**config.mk**
```make
export PLATFORM = ihp-sg13g2
export DESIGN_NAME = maxnet_controller
export DESIGN_NICKNAME = d
export VERILOG_FILES = /design/src/rtl/maxnet_controller.sv
export SDC_FILE = /design/constraint.sdc
export NUM_CORES = 1
export LEC_CHECK = 0
export BUFFER_PORTS_ARGS = -buffer_cell sg13g2_buf_2
export CORE_AREA = 24 24 87 90
export CTS_CLUSTER_SIZE = 7
export DETAILED_ROUTE_END_ITERATION = 8
export DIE_AREA = 0 0 111 114
export GPL_ROUTABILITY_DRIVEN = 0
export PLACE_DENSITY_LB_ADDON = 0.15
export SYNTH_ARGS = -nofsm -noshare
export SYNTH_HDL_FRONTEND = slang
export SYNTH_SLANG_ARGS = --single-unit
```
**constraint.sdc**
```tcl
create_clock -name clk -period 2.8 [get_ports clk]
set_clock_uncertainty 0.05 [all_clocks]
set_input_delay 0.42 -clock clk [delete_from_list [all_inputs] [get_ports clk]]
set_output_delay 0.42 -clock clk [all_outputs]
set_load 0.02 [all_outputs]
```
**src/rtl/maxnet_controller.sv**
```systemverilog
// ---------------------------------------------------------------------------
// maxnet_controller
//
// Sequencing FSM for a four-neuron MaxNet winner-take-all datapath. It loads
// the four inputs into the activation bank, then repeatedly steps a shared FP
// update unit over neurons 0..3 (req/ack), writes each result into a shadow
// register and finally commits all four shadows at once. The run stops when
// at most one activation is still positive, or when MAX_ITER iterations have
// been committed, and reports the surviving neuron.
//
// Handshake: fp_req is held high, with calc_idx stable, until fp_ack is
// sampled high on a rising edge; that edge completes the transfer. fp_req
// then drops for exactly one cycle (WRITE, wr_en=1) before the next request.
// fp_ack is ignored whenever fp_req is low.
//
// Ports
//   clk        in   system clock, rising edge
//   rst        in   asynchronous reset, active low
//   start      in   begin a run (honoured only in IDLE or DONE)
//   pos_flags  in   bit i = committed activation i is strictly positive
//   fp_ack     in   FP unit result for calc_idx is ready
//   ld_x       out  load x1..x4 into the activation registers
//   fp_req     out  request an update for neuron calc_idx
//   calc_idx   out  neuron currently being updated
//   wr_en      out  write FP result into shadow register calc_idx
//   commit     out  copy the four shadow registers into the activations
//   done       out  run finished, held until the next start
//   winner     out  index of the surviving neuron
//   win_valid  out  exactly one neuron survived
//   timeout    out  run ended because MAX_ITER was reached
//   iter_cnt   out  committed iterations in the current or last run
//   dbg_state  out  current FSM state encoding
// ---------------------------------------------------------------------------
module maxnet_controller #(
  parameter int ITER_W   = 5,
  parameter int MAX_ITER = 31
) (
  input  logic              clk,
  input  logic              rst,
  input  logic              start,
  input  logic [3:0]        pos_flags,
  input  logic              fp_ack,
  output logic              ld_x,
  output logic              fp_req,
  output logic [1:0]        calc_idx,
  output logic              wr_en,
  output logic              commit,
  output logic              done,
  output logic [1:0]        winner,
  output logic              win_valid,
  output logic              timeout,
  output logic [ITER_W-1:0] iter_cnt,
  output logic [2:0]        dbg_state
);

  localparam logic [2:0] S_IDLE   = 3'd0;
  localparam logic [2:0] S_LOAD   = 3'd1;
  localparam logic [2:0] S_CHECK  = 3'd2;
  localparam logic [2:0] S_REQ    = 3'd3;
  localparam logic [2:0] S_WRITE  = 3'd4;
  localparam logic [2:0] S_COMMIT = 3'd5;
  localparam logic [2:0] S_DONE   = 3'd6;

  localparam logic [ITER_W-1:0] ITER_CAP = ITER_W'(MAX_ITER);

  logic [2:0] state;
  logic [2:0] state_nxt;
  logic [2:0] pos_count;
  logic [1:0] pos_index;
  logic       iter_at_cap;

  // Number of neurons still alive.
  assign pos_count = {2'b00, pos_flags[0]} + {2'b00, pos_flags[1]}
                   + {2'b00, pos_flags[2]} + {2'b00, pos_flags[3]};

  // Index of the set bit; only meaningful when exactly one flag is set.
  always_comb begin
    pos_index = 2'd0;
    case (pos_flags)
      4'b0010: pos_index = 2'd1;
      4'b0100: pos_index = 2'd2;
      4'b1000: pos_index = 2'd3;
      default: pos_index = 2'd0;
    endcase
  end

  assign iter_at_cap = (iter_cnt == ITER_CAP);

  // Next-state logic.
  always_comb begin
    state_nxt = state;
    case (state)
      S_IDLE, S_DONE: begin
        if (start) state_nxt = S_LOAD;
      end
      S_LOAD: state_nxt = S_CHECK;
      S_CHECK: begin
        if (pos_count <= 3'd1)  state_nxt = S_DONE;
        else if (iter_at_cap)   state_nxt = S_DONE;
        else                    state_nxt = S_REQ;
      end
      S_REQ: begin
        if (fp_ack) state_nxt = S_WRITE;
      end
      S_WRITE: begin
        if (calc_idx == 2'd3) state_nxt = S_COMMIT;
        else                  state_nxt = S_REQ;
      end
      S_COMMIT: state_nxt = S_CHECK;
      default:  state_nxt = S_IDLE;
    endcase
  end

  always_ff @(posedge clk or negedge rst) begin
    if (!rst) begin
      state <= S_IDLE;
    end else begin
      state <= state_nxt;
    end
  end

  // Registered result / index outputs.
  always_ff @(posedge clk or negedge rst) begin
    if (!rst) begin
      calc_idx  <= 2'd0;
      iter_cnt  <= '0;
      winner    <= 2'd0;
      win_valid <= 1'b0;
      timeout   <= 1'b0;
      done      <= 1'b0;
    end else begin
      case (state)
        S_IDLE, S_DONE: begin
          // A new run clears the previous results, so they read 0 from LOAD on.
          if (start) begin
            iter_cnt  <= '0;
            winner    <= 2'd0;
            win_valid <= 1'b0;
            timeout   <= 1'b0;
            done      <= 1'b0;
          end
        end
        S_CHECK: begin
          if (pos_count <= 3'd1) begin
            done      <= 1'b1;
            timeout   <= 1'b0;
            win_valid <= (pos_count == 3'd1);
            winner    <= (pos_count == 3'd1) ? pos_index : 2'd0;
          end else if (iter_at_cap) begin
            // Still two or more positive after the cap: no winner reported.
            done      <= 1'b1;
            timeout   <= 1'b1;
            win_valid <= 1'b0;
            winner    <= 2'd0;
          end else begin
            calc_idx <= 2'd0;
          end
        end
        S_WRITE: begin
          if (calc_idx != 2'd3) calc_idx <= calc_idx + 2'd1;
        end
        S_COMMIT: begin
          // CHECK stops before REQ at the cap, so this cannot pass MAX_ITER.
          iter_cnt <= iter_cnt + 1'b1;
        end
        default: ;
      endcase
    end
  end

  // Strobes decoded straight from the registered state.
  assign ld_x      = (state == S_LOAD);
  assign fp_req    = (state == S_REQ);
  assign wr_en     = (state == S_WRITE);
  assign commit    = (state == S_COMMIT);
  assign dbg_state = state;

endmodule
```
**ihp-sg13g2_excerpts/config.mk**
```make
# From ihp-sg13g2/config.mk (excerpt)
# The design's config.mk overrides what is set with ?=.
export DONT_USE_CELLS += \
sg13g2_lgcp_1 \
sg13g2_sighold \
sg13g2_slgcp_1 \
sg13g2_dfrbp_2
export IO_PLACER_V ?= Metal2
export IO_PLACER_H ?= Metal3
export CORE_MARGIN ?= 17.5
export PLACE_DENSITY ?= 0.65
export MIN_ROUTING_LAYER    ?= Metal2
export MAX_ROUTING_LAYER    ?= Metal5
```
**ihp-sg13g2_excerpts/tech.lef**
```lef
# From ihp-sg13g2/lef/sg13g2_tech.lef (excerpt)
LAYER Metal1
  TYPE ROUTING ;
  DIRECTION HORIZONTAL ;
  PITCH 0.42 ;
  WIDTH 0.16 ;
END Metal1
LAYER Metal2
  TYPE ROUTING ;
  DIRECTION VERTICAL ;
  PITCH 0.48 ;
  WIDTH 0.20 ;
END Metal2
LAYER Metal3
  TYPE ROUTING ;
  DIRECTION HORIZONTAL ;
  PITCH 0.42 ;
  WIDTH 0.20 ;
END Metal3
LAYER Metal4
  TYPE ROUTING ;
  DIRECTION VERTICAL ;
  PITCH 0.48 ;
  WIDTH 0.20 ;
END Metal4
LAYER Metal5
  TYPE ROUTING ;
  DIRECTION HORIZONTAL ;
  PITCH 0.42 ;
  WIDTH 0.20 ;
END Metal5
# From ihp-sg13g2/lef/sg13g2_stdcell.lef (excerpt)
SITE CoreSite
  CLASS CORE ;
  SIZE 0.48 BY 3.78 ;
END CoreSite
```
**ihp-sg13g2_excerpts/setRC.tcl**
```tcl
# From ihp-sg13g2/setRC.tcl (excerpt)
# Resistance in kohm and capacitance in pF, per um of wire. Final timing uses extracted values instead.
set_layer_rc -layer Metal2 -resistance 2.53519E-03 -capacitance 1.69121E-04
set_layer_rc -layer Metal3 -resistance 1.54329E-03 -capacitance 1.82832E-04
set_layer_rc -layer Metal4 -resistance 6.31424E-04 -capacitance 1.66454E-04
set_layer_rc -layer Metal5 -resistance 6.84051E-04 -capacitance 8.57431E-05
set_wire_rc -signal -resistance 2.07259E-03 -capacitance 1.73072E-04
set_wire_rc -clock -resistance 2.48603E-03 -capacitance 1.44812E-04
```
**ihp-sg13g2_excerpts/cells.lib**
```liberty
/* Excerpt of the cell library that the flow read, with its values unchanged. It holds, for a
   selection of cell families, the type with the most total area after synthesis (run 1). It also
   covers part of the worst setup path after synthesis (run 1). Delay tables are given for some arcs
   of that path. Everything else is left out. */
/* ihp-sg13g2/lib/sg13g2_stdcell_typ_1p20V_25C.lib */
library (sg13g2_stdcell_typ_1p20V_25C) {
  delay_model : table_lookup;
  capacitive_load_unit (1,pf);
  leakage_power_unit : "1pW";
  time_unit : "1ns";
  voltage_unit : "1V";
  input_threshold_pct_fall : 50;
  input_threshold_pct_rise : 50;
  nom_temperature : 25;
  nom_voltage : 1.2;
  output_threshold_pct_fall : 50;
  output_threshold_pct_rise : 50;
  slew_lower_threshold_pct_fall : 20;
  slew_lower_threshold_pct_rise : 20;
  slew_upper_threshold_pct_fall : 80;
  slew_upper_threshold_pct_rise : 80;
  operating_conditions (sg13g2_stdcell_typ_1p20V_25C) {
    process : 1;
    temperature : 25;
    voltage : 1.2;
  }
  lu_table_template (TIMING_DELAY_7x7ds1) {
    variable_1 : input_net_transition;
    variable_2 : total_output_net_capacitance;
  }
  cell (sg13g2_a21oi_1) {
    area : 9.072;
    cell_leakage_power : 114.477;
    pin (Y) {
      direction : "output";
      function : "!((A1*A2)+B1)";
    }
    pin (A1) {
      direction : "input";
      capacitance : 0.00301392;
    }
    pin (A2) {
      direction : "input";
      capacitance : 0.00304949;
    }
    pin (B1) {
      direction : "input";
      capacitance : 0.00287829;
    }
  }
  cell (sg13g2_buf_2) {
    area : 9.072;
    pin (X) {
      direction : "output";
      function : "A";
      timing () {
        related_pin : "A";
        timing_sense : positive_unate;
        timing_type : combinational;
        cell_rise (TIMING_DELAY_7x7ds1) {
          index_1 ("0.0186, 0.0966, 0.174, 0.3294, 0.6408, 1.263, 2.5074");
          index_2 ("0.001, 0.0468, 0.078, 0.1296, 0.216, 0.36, 0.6");
          values ( \
            "0.0560683, 0.126202, 0.169967, 0.241918, 0.362315, 0.562233, 0.895548", \
            "0.0935084, 0.164723, 0.20844, 0.280341, 0.400506, 0.601202, 0.934418", \
            "0.117733, 0.190429, 0.234213, 0.306203, 0.42641, 0.626761, 0.960431", \
            "0.152792, 0.229717, 0.272788, 0.344359, 0.46425, 0.664215, 0.997503", \
            "0.200937, 0.287749, 0.330368, 0.401223, 0.520785, 0.719891, 1.05289", \
            "0.26609, 0.368462, 0.411913, 0.48229, 0.601108, 0.800279, 1.13212", \
            "0.354724, 0.48041, 0.528316, 0.600564, 0.719995, 0.917843, 1.24889" \
          );
        }
      }
    }
    pin (A) {
      direction : "input";
      capacitance : 0.00261926;
    }
  }
  cell (sg13g2_dfrbpq_1) {
    area : 48.9888;
    cell_leakage_power : 510.516;
    pin (Q) {
      direction : "output";
      function : "IQ";
    }
    pin (CLK) {
      direction : "input";
      capacitance : 0.00276968;
    }
    pin (D) {
      direction : "input";
      capacitance : 0.00141962;
    }
    pin (RESET_B) {
      direction : "input";
      capacitance : 0.00508666;
    }
    ff (IQ,IQN) {
      clear : "RESET_B'";
      clocked_on : "CLK";
      next_state : "D";
    }
  }
  cell (sg13g2_nand2b_1) {
    area : 9.072;
    cell_leakage_power : 128.618;
    pin (Y) {
      direction : "output";
      function : "!(!A_N*B)";
      timing () {
        related_pin : "B";
        timing_sense : negative_unate;
        timing_type : combinational;
        cell_fall (TIMING_DELAY_7x7ds1) {
          index_1 ("0.0186, 0.0966, 0.174, 0.3294, 0.6408, 1.263, 2.5074");
          index_2 ("0.001, 0.0234, 0.039, 0.0648, 0.108, 0.18, 0.3");
          values ( \
            "0.0378554, 0.132506, 0.196462, 0.302053, 0.478916, 0.773413, 1.26427", \
            "0.0611691, 0.167966, 0.232847, 0.338875, 0.515902, 0.81089, 1.30158", \
            "0.0754259, 0.198831, 0.266945, 0.37446, 0.551809, 0.846785, 1.33795", \
            "0.0940075, 0.24977, 0.326231, 0.441276, 0.622631, 0.918241, 1.40941", \
            "0.118875, 0.329258, 0.423382, 0.556032, 0.754215, 1.0608, 1.55492", \
            "0.15409, 0.447406, 0.570418, 0.737968, 0.97323, 1.31611, 1.83709", \
            "0.205912, 0.609021, 0.783527, 1.00924, 1.31097, 1.72908, 2.32408" \
          );
        }
      }
    }
    pin (A_N) {
      direction : "input";
      capacitance : 0.00224218;
    }
    pin (B) {
      direction : "input";
      capacitance : 0.00302537;
    }
  }
  cell (sg13g2_nor2_1) {
    area : 7.2576;
    pin (Y) {
      direction : "output";
      function : "!(A+B)";
      timing () {
        related_pin : "B";
        timing_sense : negative_unate;
        timing_type : combinational;
        cell_rise (TIMING_DELAY_7x7ds1) {
          index_1 ("0.0186, 0.0966, 0.174, 0.3294, 0.6408, 1.263, 2.5074");
          index_2 ("0.001, 0.0234, 0.039, 0.0648, 0.108, 0.18, 0.3");
          values ( \
            "0.0354437, 0.167884, 0.257977, 0.406183, 0.654438, 1.06774, 1.75696", \
            "0.0583183, 0.203188, 0.293381, 0.442158, 0.690831, 1.10461, 1.79402", \
            "0.0706742, 0.236449, 0.327929, 0.476635, 0.725244, 1.14, 1.82824", \
            "0.0875366, 0.294866, 0.395804, 0.54924, 0.798443, 1.21217, 1.90141", \
            "0.110238, 0.382659, 0.507416, 0.682432, 0.944948, 1.36212, 2.05097", \
            "0.139966, 0.503209, 0.664244, 0.885028, 1.19355, 1.64636, 2.34522", \
            "0.178398, 0.659607, 0.878351, 1.16965, 1.5666, 2.11326, 2.89652" \
          );
        }
      }
    }
    pin (A) {
      direction : "input";
      capacitance : 0.00304068;
    }
    pin (B) {
      direction : "input";
      capacitance : 0.00291906;
    }
  }
  cell (sg13g2_nor3_1) {
    area : 9.072;
    cell_leakage_power : 95.0841;
    pin (Y) {
      direction : "output";
      function : "!(A+B+C)";
    }
    pin (A) {
      direction : "input";
      capacitance : 0.00301098;
    }
    pin (B) {
      direction : "input";
      capacitance : 0.00302226;
    }
    pin (C) {
      direction : "input";
      capacitance : 0.00289876;
    }
  }
  cell (sg13g2_o21ai_1) {
    area : 9.072;
    cell_leakage_power : 126.64;
    pin (Y) {
      direction : "output";
      function : "!((A1+A2)*B1)";
    }
    pin (A1) {
      direction : "input";
      capacitance : 0.00337155;
    }
    pin (A2) {
      direction : "input";
      capacitance : 0.0033406;
    }
    pin (B1) {
      direction : "input";
      capacitance : 0.00320963;
    }
  }
}
```
# Word level (Yosys, flattened, before mapping)
# Index checks and enable logic that the tools add are counted.
# totals
register_bits,15
wordCells,69
# op_classes
add_sub_neg,5
order_cmp,1
n_eq_ne,19
n_reduce_logical,10
mux,27
# ops
cell,n
3-bit two-way mux,5
3-bit one-hot mux with 5 select lines,1
2-bit two-way mux,7
2-bit != test (second input constant),5
5-bit one-hot mux with 2 select lines,1
3-bit equality test (second input constant),3
2-bit one-hot mux with 2 select lines,2
3-bit by 1-bit equality test with 1-bit output (second input constant),2
3-bit by 2-bit equality test with 1-bit output (second input constant),2
1-bit two-way mux,6
1-bit one-hot mux with 2 select lines,3
2-bit one-hot mux with 3 select lines,1
2-bit nonzero test,3
5-bit by 1-bit adder with 5-bit output (second input constant),1
5-bit equality test (second input constant),1
5-bit two-way mux,1
4-bit by 2-bit equality test with 1-bit output (second input constant),1
4-bit by 3-bit equality test with 1-bit output (second input constant),1
4-bit equality test (second input constant),1
2-bit AND reduction,2
4-bit AND reduction,1
2-bit OR reduction,2
2-bit by 1-bit adder with 3-bit output,1
3-bit by 1-bit adder with 3-bit output,1
other kinds (8),8

# Longest topological paths before layout
# Gate-level depths: netlist (run 1).
# logic_depth
ltp_word,7
depth_mapped,6

# Least setup slack after synthesis (run 1)
# No wires, ideal clock.
# synth_path
kind,reg-to-output
start,register state[2] (netlist: dbg_state[2])
end,output wr_en
arrival_ns,0.690
path_stages_with_launch,4
path_buffers,1
required_ns,2.330
slack_ns,1.640
cell_sequence,dfrbpq_1 buf_2 nand2b_1 nor2_1
# synth_between
elab_chain_cells,1
# synth_lines
element,line,text
start: declaration,66,logic [2:0] state;
start signal: assignment,118,state <= state_nxt;
3-bit equality test,174,assign wr_en = (state == S_WRITE);
end: declaration,46,"output logic wr_en,"
# Every way passes these cells.

# Worst setup path in the final report (run 1)
# layout_path
start,register state[1] (netlist: dbg_state[1])
end,output commit
# layout_between
elab_chain_cells,1
# layout_lines
element,line,text
3-bit equality test,175,assign commit = (state == S_COMMIT);
end: declaration,47,"output logic commit,"
# Every way passes these cells.

# Cells and area after synthesis (run 1), for the excerpt's cell types
# synth_cells_by_type
cell,n,total_area_um2
dfrbpq_1,15,734.8
nand2b_1,12,108.9
o21ai_1,12,108.9
a21oi_1,9,81.6
nor3_1,8,72.6
nor2_1,5,36.3
buf_2,3,27.2
types not in the excerpt (21),62,669.4
all cells,126,1839.7

# Worst setup path after synthesis (run 1), arc by arc
# No wires, ideal clock.
# synth_path_start
kind,reg-to-output
launch_clock_arrival_ns,0.0000
# synth_arcs
cell,pins,edges,input_transition_ns,load_pF,arc_delay_ns,out_arrival_ns
dfrbpq_1,CLK -> Q,rise -> rise,0.0000,0.0310,0.2334,0.2334
buf_2,A -> X,rise -> rise,0.1334,0.0352,0.1588,0.3923
nand2b_1,B -> Y,rise -> fall,0.0837,0.0113,0.1057,0.4979
nor2_1,B -> Y,fall -> rise,0.0831,0.0226,0.1919,0.6898
# synth_capture
arrival_ns,0.6898
required_ns,2.3300
slack_ns,1.6402

==> results of run 1 <==
## power groups by stage
stage	logic (mW)	registers [mW]	clock network [mW]
after floorplan	0.249	0.441	0
after detailed placement	0.354	0.420	0
after global placement	0.351	0.420	0
after CTS	0.358	0.416	0.0906
final	0.354	0.417	0.0887
after global routing	0.395	0.422	0.101
## cell families after synthesis
family                    after synthesis  synth area share (%)
AOI/OAI and AO/OA                      30                  16.4
xor gates and xnor gates                3                  2.37
buffers and inverters                  16                  8.48
DFF                                    15                  39.9
muxes                                   1                 0.986
and+or+nand+nor                        61                  31.9
## flip-flops by register name, summed over array words and instances (netlist names)
| register | count |
|---|---|
| calc_idx | 2 |
| dbg_state | 3 |
| done | 1 |
| iter_cnt | 5 |
| timeout | 1 |
| win_valid | 1 |
| winner | 2 |
## metal layers
layer | vias up | wire length (um) | global-route usage [%]
Metal3 | 19 | 1540 | 6.28
Metal5 | - | 0 | 0
Metal4 | 0 | 131 | 0.309
Metal2 | 442 | 2170 | 12.1
Metal1 | 511 | - | -
## synth_stat cells (all sizes together)
cell type / instances / share of area [%]
xnor2: 2 / 1.6
inv: 8 / 2.4
dfrbpq: 15 / 40
nand3b: 4 / 2.8
xor2: 1 / 0.79
a22oi: 3 / 1.8
nor2: 8 / 3.7
nor2b: 5 / 2.7
a21oi: 9 / 4.4
nand2b: 12 / 5.9
mux2: 1 / 0.99
nand3: 6 / 3.0
nand2: 4 / 1.6
and2: 4 / 2.0
a21o: 5 / 3.5
nand4: 4 / 2.4
or2: 2 / 0.99
buf: 8 / 6.1
or4: 2 / 1.6
nor3: 8 / 3.9
o21ai: 12 / 5.9
or3: 1 / 0.69
and3: 1 / 0.69
a221oi: 1 / 0.79
## worst max-delay path, delay by kind of cell (launching register included)
kind	cells	cell delay, ns
and+or+nand+nor	1	0.26
DFF	1	0.23
buffers and inverters	3	0.33
## final cells by class
class,count,area (sq um)
fill,230,1740
clock inverter,1,5.44
inverter,8,43.5
multi-input combinational,95,949
timing repair buffer,33,287
sequential,15,735
clock buffer,5,45.4
## worst max-delay path by stage
stage | from | to | slack [ns] | depth (start not counted)
floorplan | dbg_state[2] | wr_en | 1.64 | 3
global placement | pos_flags[3] | calc_idx[1] | 1.34 | 5
detailed placement | pos_flags[3] | calc_idx[1] | 1.32 | 5
CTS | dbg_state[1] | commit | 1.32 | 4
global route | dbg_state[1] | commit | 1.23 | 4
finish | dbg_state[1] | commit | 1.33 | 4
==> results.toml, run 1 <==
[setup_path]
critPathCaptureType = "primary output"
r2r_start = "dbg_state[0]"
setup.worst_path.class = "flip-flop to primary output"
r2r_end = "iter_cnt[3]"
cp.required_ns = 2.33
critPathLaunchType = "flip-flop"
cp.arrival_ns = 1.00
crit_chain = "buf_1 > nand3b_1 > inv_1 > buf_2"
r2r_slack_ns = 1.52
crit_fanout = 7
slowest_delay_ns = 0.26
r2r_cells = 6
cp_slowest_cell = "nand3b_1"

[sta]
period_share_pct = 52.4
setup_viol = 0
drv_fanout = 0
rsz0062_at_grt = "no"
worstMarginPinSlew_ns = 0.431
setup_ws_ns = 1.33
report.final.slew_viol_count = 0
relSlewSlack_pct = 82.8
setup_tns_ns = 0
min_period_ns = 1.47
hold_viol = 0
worst_hold_slack_ns = 0.251
max_freq_mhz = 681

[cts]
cts_tree = "done"
cts_resized = 0
clkTransAtPathRegs_ns = 0.05
hold_buffers = 0
cts_sinks = 15
postCtsSetupRepairBufs = 0
cts_buffer_depth = 2
numCtsBuffers = 5
cts-root-buf = "buf_2"
clk_latency_ns = 0.19
htreeDepth = 2

[routing]
vias_per_cell = 6.19
drt-pass1-iter-count = 4
postRouteAntennaNets = 0
wl_um = 3850
wire_per_inst_um = 24.5
first_iter_violations = 116
drc = 0
via_count = 972

[pwr]
leakagePower_nw = 117
clock_power_share_pct = 10.3
pwr-share-comb_pct = 41.2
swShare_pct = 35.1
power_switching_mw = 0.302
seqPwrFrac_pct = 48.5
powerDensity_mw_per_mm2 = 416
fin_total_pwr_mw = 0.860
ir_worst_vdd_v = 0.00359
p_int_mw = 0.557

[floorplan]
coreArea_sq_mm = 0.00380
num_rows = 16
die_x_um = 111
tap-cell-count = 0
pin_count = 27
design.die.area_sq_mm = 0.0127
dieHeight_um = 114
floorplan.initialDensity_pct = 48.4

[synth]
syn_avg_cell_area_sq_um = 14.6
yosys_warnings = 1
ys_types = 28
ys_ff_latch = 15
synth_area_sq_mm = 0.00184
synth_nets = 134
synthCells = 126
yosysSeqAreaShare_pct = 39.9

[finish]
layout-drive-gt1-share_pct = 22.3
area_delta_synth_final_pct = 12.2
design_area_sq_mm = 0.00206
layout_common_cells = "buf_2 (31), dfrbpq_1 (15), nand2b_1 (12), o21ai_1 (12)"
diodes = 0
final_nets = 166
final_common_cell = "buf_2"
fin_cells = 157
final_util_pct = 54.3

[global_route]
grt_pass1_vias = 990
overflow = 0
grt_pass1_wl_um = 6080
grtUsageTotal_pct = 4.47
grt_max_degree = 9
antenna_found_initial = 0

[hold_path]
hold_depth = 2
holdPathEnd = "timeout"
hold_path_class = "flip-flop to flip-flop"
hp-start = "timeout"

[placed_design]
dp.cells = 151
port-buffer-count = 26
placed_area_sq_mm = 0.00201
preCtsSetupSlack_ns = 1.32
hpwl_um = 2960

[outcome]
status = "finished, final reports clean"

[job]
maxCapViolCount = 0
Power figures use the tool's default switching activity.
==> run 2, diff against run 1 <==
- clock period: 2.8 -> 1.35 ns (I/O delays scaled with it)
==> run 2 against run 1 <==
Effect of this change:
- via count increased by 0.62%
- worst setup slack got worse by 1.2 ns
- sequential share of layout area decreased by 0.61 points
- sequential power increased by 110%
- critical endpoint is now fp_req
- largest power group unchanged
==> results.toml, run 2 (synthesis results as in run 1) <==
[outcome]
status = "finished, final reports clean"

[floorplan]
tap-cell-count = 0
num_rows = 16
die_x_um = 111
pin_count = 27
design.die.area_sq_mm = 0.0127
floorplan.initialDensity_pct = 48.4
coreArea_sq_mm = 0.00380
dieHeight_um = 114

[global_route]
antenna_found_initial = 0
overflow = 0
grtUsageTotal_pct = 4.52
grt_max_degree = 9
grt_pass1_vias = 1016
grt_pass1_wl_um = 6160

[placed_design]
dp.cells = 155
hpwl_um = 3080
preCtsSetupSlack_ns = 0.204
port-buffer-count = 26
placed_area_sq_mm = 0.00204

[routing]
postRouteAntennaNets = 0
drt-pass1-iter-count = 4
vias_per_cell = 6.07
wire_per_inst_um = 24.6
first_iter_violations = 85
via_count = 978
drc = 0
wl_um = 3960

[setup_path]
r2r_start = "dbg_state[1]"
crit_fanout = 7
worstSetupStartpoint = "dbg_state[0]"
crit_chain = "buf_1 > buf_1 > and2_1 > buf_2"
slowest_delay_ns = 0.24
cp_slowest_cell = "dfrbpq_1"
critPathMostFrequentCell = "buf_1"
cp.required_ns = 1.10
critPathLaunchType = "flip-flop"
setup.worst_path.class = "flip-flop to primary output"
critPathCaptureType = "primary output"
cp.arrival_ns = 0.98

[sta]
max_freq_mhz = 812
worst_hold_slack_ns = 0.217
rsz0062_at_grt = "no"
setup_ws_ns = 0.119
worstMarginPinSlew_ns = 0.272
relSlewSlack_pct = 89.2
min_period_ns = 1.23
setup_tns_ns = 0
period_share_pct = 91.2
setup_viol = 0
hold_viol = 0
drv_fanout = 0
report.final.slew_viol_count = 0

[finish]
diodes = 0
final_nets = 170
layout_common_cells = "buf_2 (32), dfrbpq_1 (15), o21ai_1 (12), nand2b_1 (11), buf_1 (10)"
top_register = "iter_cnt"
area_delta_synth_final_pct = 14.2
n_fill_cell = 224
fin_cells = 161
final_common_cell = "buf_2"
largest_reg_flops = 5
final_util_pct = 55.2
design_area_sq_mm = 0.00210
multiInputGateArea_sq_um = 954
seqCellArea_sq_um = 735
layout-drive-gt1-share_pct = 23.0

[pwr]
ir_worst_vdd_v = 0.00698
fin_total_pwr_mw = 1.80
clock_power_share_pct = 9.9
swShare_pct = 34.9
pwr-share-comb_pct = 42.3
seqPwrFrac_pct = 47.8
powerDensity_mw_per_mm2 = 856
power_switching_mw = 0.628
leakagePower_nw = 115
p_int_mw = 1.17

[job]
maxCapViolCount = 0

[cts]
numCtsBuffers = 5
cts-root-buf = "buf_2"
clkTransAtPathRegs_ns = 0.06
htreeDepth = 2
cts_tree = "done"
cts_buffer_depth = 2
clk_latency_ns = 0.18
hold_buffers = 0
cts_sinks = 15

[hold_path]
hold_path_class = "input pin to async pin"
-- run 2: repair_timing --
item,CTS,global route
gates resized for setup,0,1
hold endpoints to repair,0,0
setup endpoints to repair,0,1
setup buffers,0,0
-- run 2: cell type report --
class                   count  area share [%]
inverters                   8            2.07
repair buffers             37            15.1
multi-input cells          95            45.4
clock inverters             1           0.259
clock buffers               5            2.16
flip-flops and latches     15            35.0
-- run 2: power by group through the flow --
stage	clock (mW)	sequential, mW	combinational [mW]
6_report	0.178	0.859	0.760
4_1_cts	0.187	0.860	0.762
2_1_floorplan	0	0.915	0.517
3_3_place_gp	0	0.866	0.748
5_1_grt	0.206	0.874	0.846
3_5_place_dp	0	0.869	0.757
-- run 2: worst paths after layout --
| kind | end | slack (ns) | cells after the start |
|---|---|---|---|
| max | fp_req | 0.12 | 4 |
| min | win_valid | 0.22 | 1 |
| max reg2reg | iter_cnt[1] | 0.23 | 5 |
| min reg2reg | timeout | 0.25 | 2 |
| max in group asynchronous | iter_cnt[3] | 0.81 | 2 |
| min in group clk | winner[0] | 0.24 | 3 |
-- run 2: per-layer routing --
metal / GRT usage, % / routed length, um / part of all wire (%)
Metal3: 6.56 / 1610 / 41
Metal4: 0 / 57 / 1.4
Metal2: 12.3 / 2290 / 58
Metal5: 0 / 0 / 0
-- run 2: worst max-delay path: cells and delay by family, from the launching register on --
kind / cells / cell delay [ns]
buffers and inverters: 3 / 0.45
DFF: 1 / 0.24
and+or+nand+nor: 1 / 0.12
==> run 3, diff against run 2 <==
- ABC_AREA: not set -> 1
- CELL_PAD_IN_SITES_DETAIL_PLACEMENT: not set -> 0
- CELL_PAD_IN_SITES_GLOBAL_PLACEMENT: not set -> 1
- CORE_AREA: 24 24 87 90 -> not set
- CORE_MARGIN: not set -> 24
- CORE_UTILIZATION: not set -> 35
- DIE_AREA: 0 0 111 114 -> not set
==> run 3 against run 2 <==
Effect of this change:
- synthesized cell count shrank 13%
- via count shrank 23%
- sequential power grew 8.0%
- die area grew 2.8%
- first-iteration DRC count shrank 55%
==> results.toml, run 3 <==
[sta]
setup_viol = 0
report.final.slew_viol_count = 0
relSlewSlack_pct = 89.6
max_freq_mhz = 848
worst_hold_slack_ns = 0.180
rsz0062_at_grt = "no"
setup_ws_ns = 0.171
setup_tns_ns = 0
drv_fanout = 0
hold_viol = 0
min_period_ns = 1.18
worstMarginPinSlew_ns = 0.260
period_share_pct = 87.3

[synth]
synth_top_area_share_pct = 48.1
yosys-top-cells-count = "nand2_1 (28), nand3_1 (17), dfrbpq_1 (15)"
synth_most_common_cell = "nand2_1"
syn_avg_cell_area_sq_um = 14.0
synth_nets = 117
synthCells = 109
synth_area_sq_mm = 0.00153
yosys_warnings = 1
netlist_top_cells_area = "dfrbpq_1 (48%), nand2_1 (13%), nand3_1 (10%)"
ys_ff_latch = 15
synth_top_area_cell = "dfrbpq_1"
yosysSeqAreaShare_pct = 48.1
ys_types = 17
synthFlopType = "dfrbpq_1"

[placed_design]
port-buffer-count = 26
preCtsSetupSlack_ns = 0.338
placed_area_sq_mm = 0.00177
dp.cells = 136
hpwl_um = 2620

[setup_path]
cp.arrival_ns = 0.93
r2r_cells = 8
critPathCaptureType = "primary output"
critPathLaunchType = "flip-flop"
r2r_end = "winner[1]"
r2r_start = "dbg_state[1]"
crit_fanout = 6
crit_chain = "nand2_2 > nor2_1 > buf_2"
r2r_slack_ns = 0.32
cp.required_ns = 1.10
cp_slowest_cell = "dfrbpq_1"
setup.worst_path.class = "flip-flop to primary output"
slowest_delay_ns = 0.26

[global_route]
grt_max_degree = 9
grtUsageTotal_pct = 3.76
grt_pass1_vias = 809
grt_pass1_wl_um = 5020
antenna_found_initial = 0
overflow = 0

[cts]
clkTransAtPathRegs_ns = 0.05
cts_sinks = 15
numCtsBuffers = 5
hold_buffers = 0
cts_buffer_depth = 2
htreeDepth = 2
clk_latency_ns = 0.19
cts_resized = 0
cts-root-buf = "buf_2"
postCtsSetupRepairBufs = 0
cts_tree = "done"

[floorplan]
dieHeight_um = 114
pin_count = 27
tap-cell-count = 0
coreArea_sq_mm = 0.00398
design.die.area_sq_mm = 0.0130
num_rows = 16
floorplan.initialDensity_pct = 38.4
die_x_um = 114

[finish]
layout-drive-gt1-share_pct = 31.7
top_register = "iter_cnt"
diodes = 0
layout_common_cells = "buf_2 (32), nand2_1 (28), nand3_1 (17), dfrbpq_1 (15)"
final_common_cell = "buf_2"
final_util_pct = 45.8
largest_reg_flops = 5
n_fill_cell = 270
final_nets = 151
design_area_sq_mm = 0.00182
fin_cells = 142
area_delta_synth_final_pct = 19.4

[hold_path]
hold_depth = 3
hp-start = "fp_ack"
holdPathEnd = "dbg_state[0]"
hold_path_class = "input pin to flip-flop"

[routing]
first_iter_violations = 38
postRouteAntennaNets = 0
vias_per_cell = 5.32
drt-pass1-iter-count = 4
drc = 0
wire_per_inst_um = 22.5
wl_um = 3190
via_count = 755

[pwr]
fin_total_pwr_mw = 1.79
powerDensity_mw_per_mm2 = 980
ir_worst_vdd_v = 0.00703
leakagePower_nw = 139

[outcome]
status = "finished, final reports clean"

[job]
maxCapViolCount = 0
==> run 3: cell count changes after synthesis, sizes merged, moves of 3 or more <==
cell,delta
a21o,-5
a21oi,-5
a22oi,-3
and2,-4
buf,-8
nand2,+28
nand2b,-5
nand3,+11
nand3b,-4
nand4,-4
nor2,+3
nor3,-4
o21ai,-8
==> run 3: cell type report <==
class                      instances  area (sq um)  area share [%]
multi-input combinational         84           729            40.0
timing repair buffer              27           245            13.4
clock inverter                     1          5.44           0.299
sequential                        15           735            40.3
clock buffer                       5          45.4            2.49
inverter                          10          63.5            3.48
==> run 3: worst max-delay path by stage <==
stage	from	to	slack, ns	cells past startpoint
6_report	dbg_state[2]	commit	0.17	3
4_1_cts	dbg_state[2]	commit	0.15	3
5_1_grt	dbg_state[2]	commit	0.05	3
2_1_floorplan	dbg_state[2]	iter_cnt[0]	0.35	5
3_3_place_gp	dbg_state[1]	winner[1]	0.36	8
3_5_place_dp	dbg_state[1]	winner[0]	0.34	8
==> run 3: report_power, final <==
group	total (mW)	switching, mW	internal, mW
logic	0.682	0.423	0.259
registers	0.928	0.0984	0.829
clock network	0.177	0.102	0.0753
total	1.79	0.624	1.16
==> run 3: routing by layer <==
layer	part of all wire [%]	global-route usage [%]	wire length (um)	vias up
Metal1	-	-	-	427
Metal5	0	0	0	-
Metal3	45	6.35	1440	4
Metal4	0.97	0	31	0
Metal2	54	8.98	1720	324
==> run 3: cells by family (layout without fill, tap and decap cells) <==
kind of cell,count (synthesis),after routing,synth area share (%)
AND/OR/NAND/NOR,75,75,42.0
flip-flops,15,15,48.1
buffers and inverters,10,43,4.16
AO/OA/AOI/OAI,8,8,4.75
XOR/XNOR,1,1,0.950
==> run 3: worst max-delay path: cells and delay by family (launching register included) <==
family,cells,cell delay (ns)
buffers and inverters,1,0.17
flip-flops,1,0.26
AND/OR/NAND/NOR,2,0.31
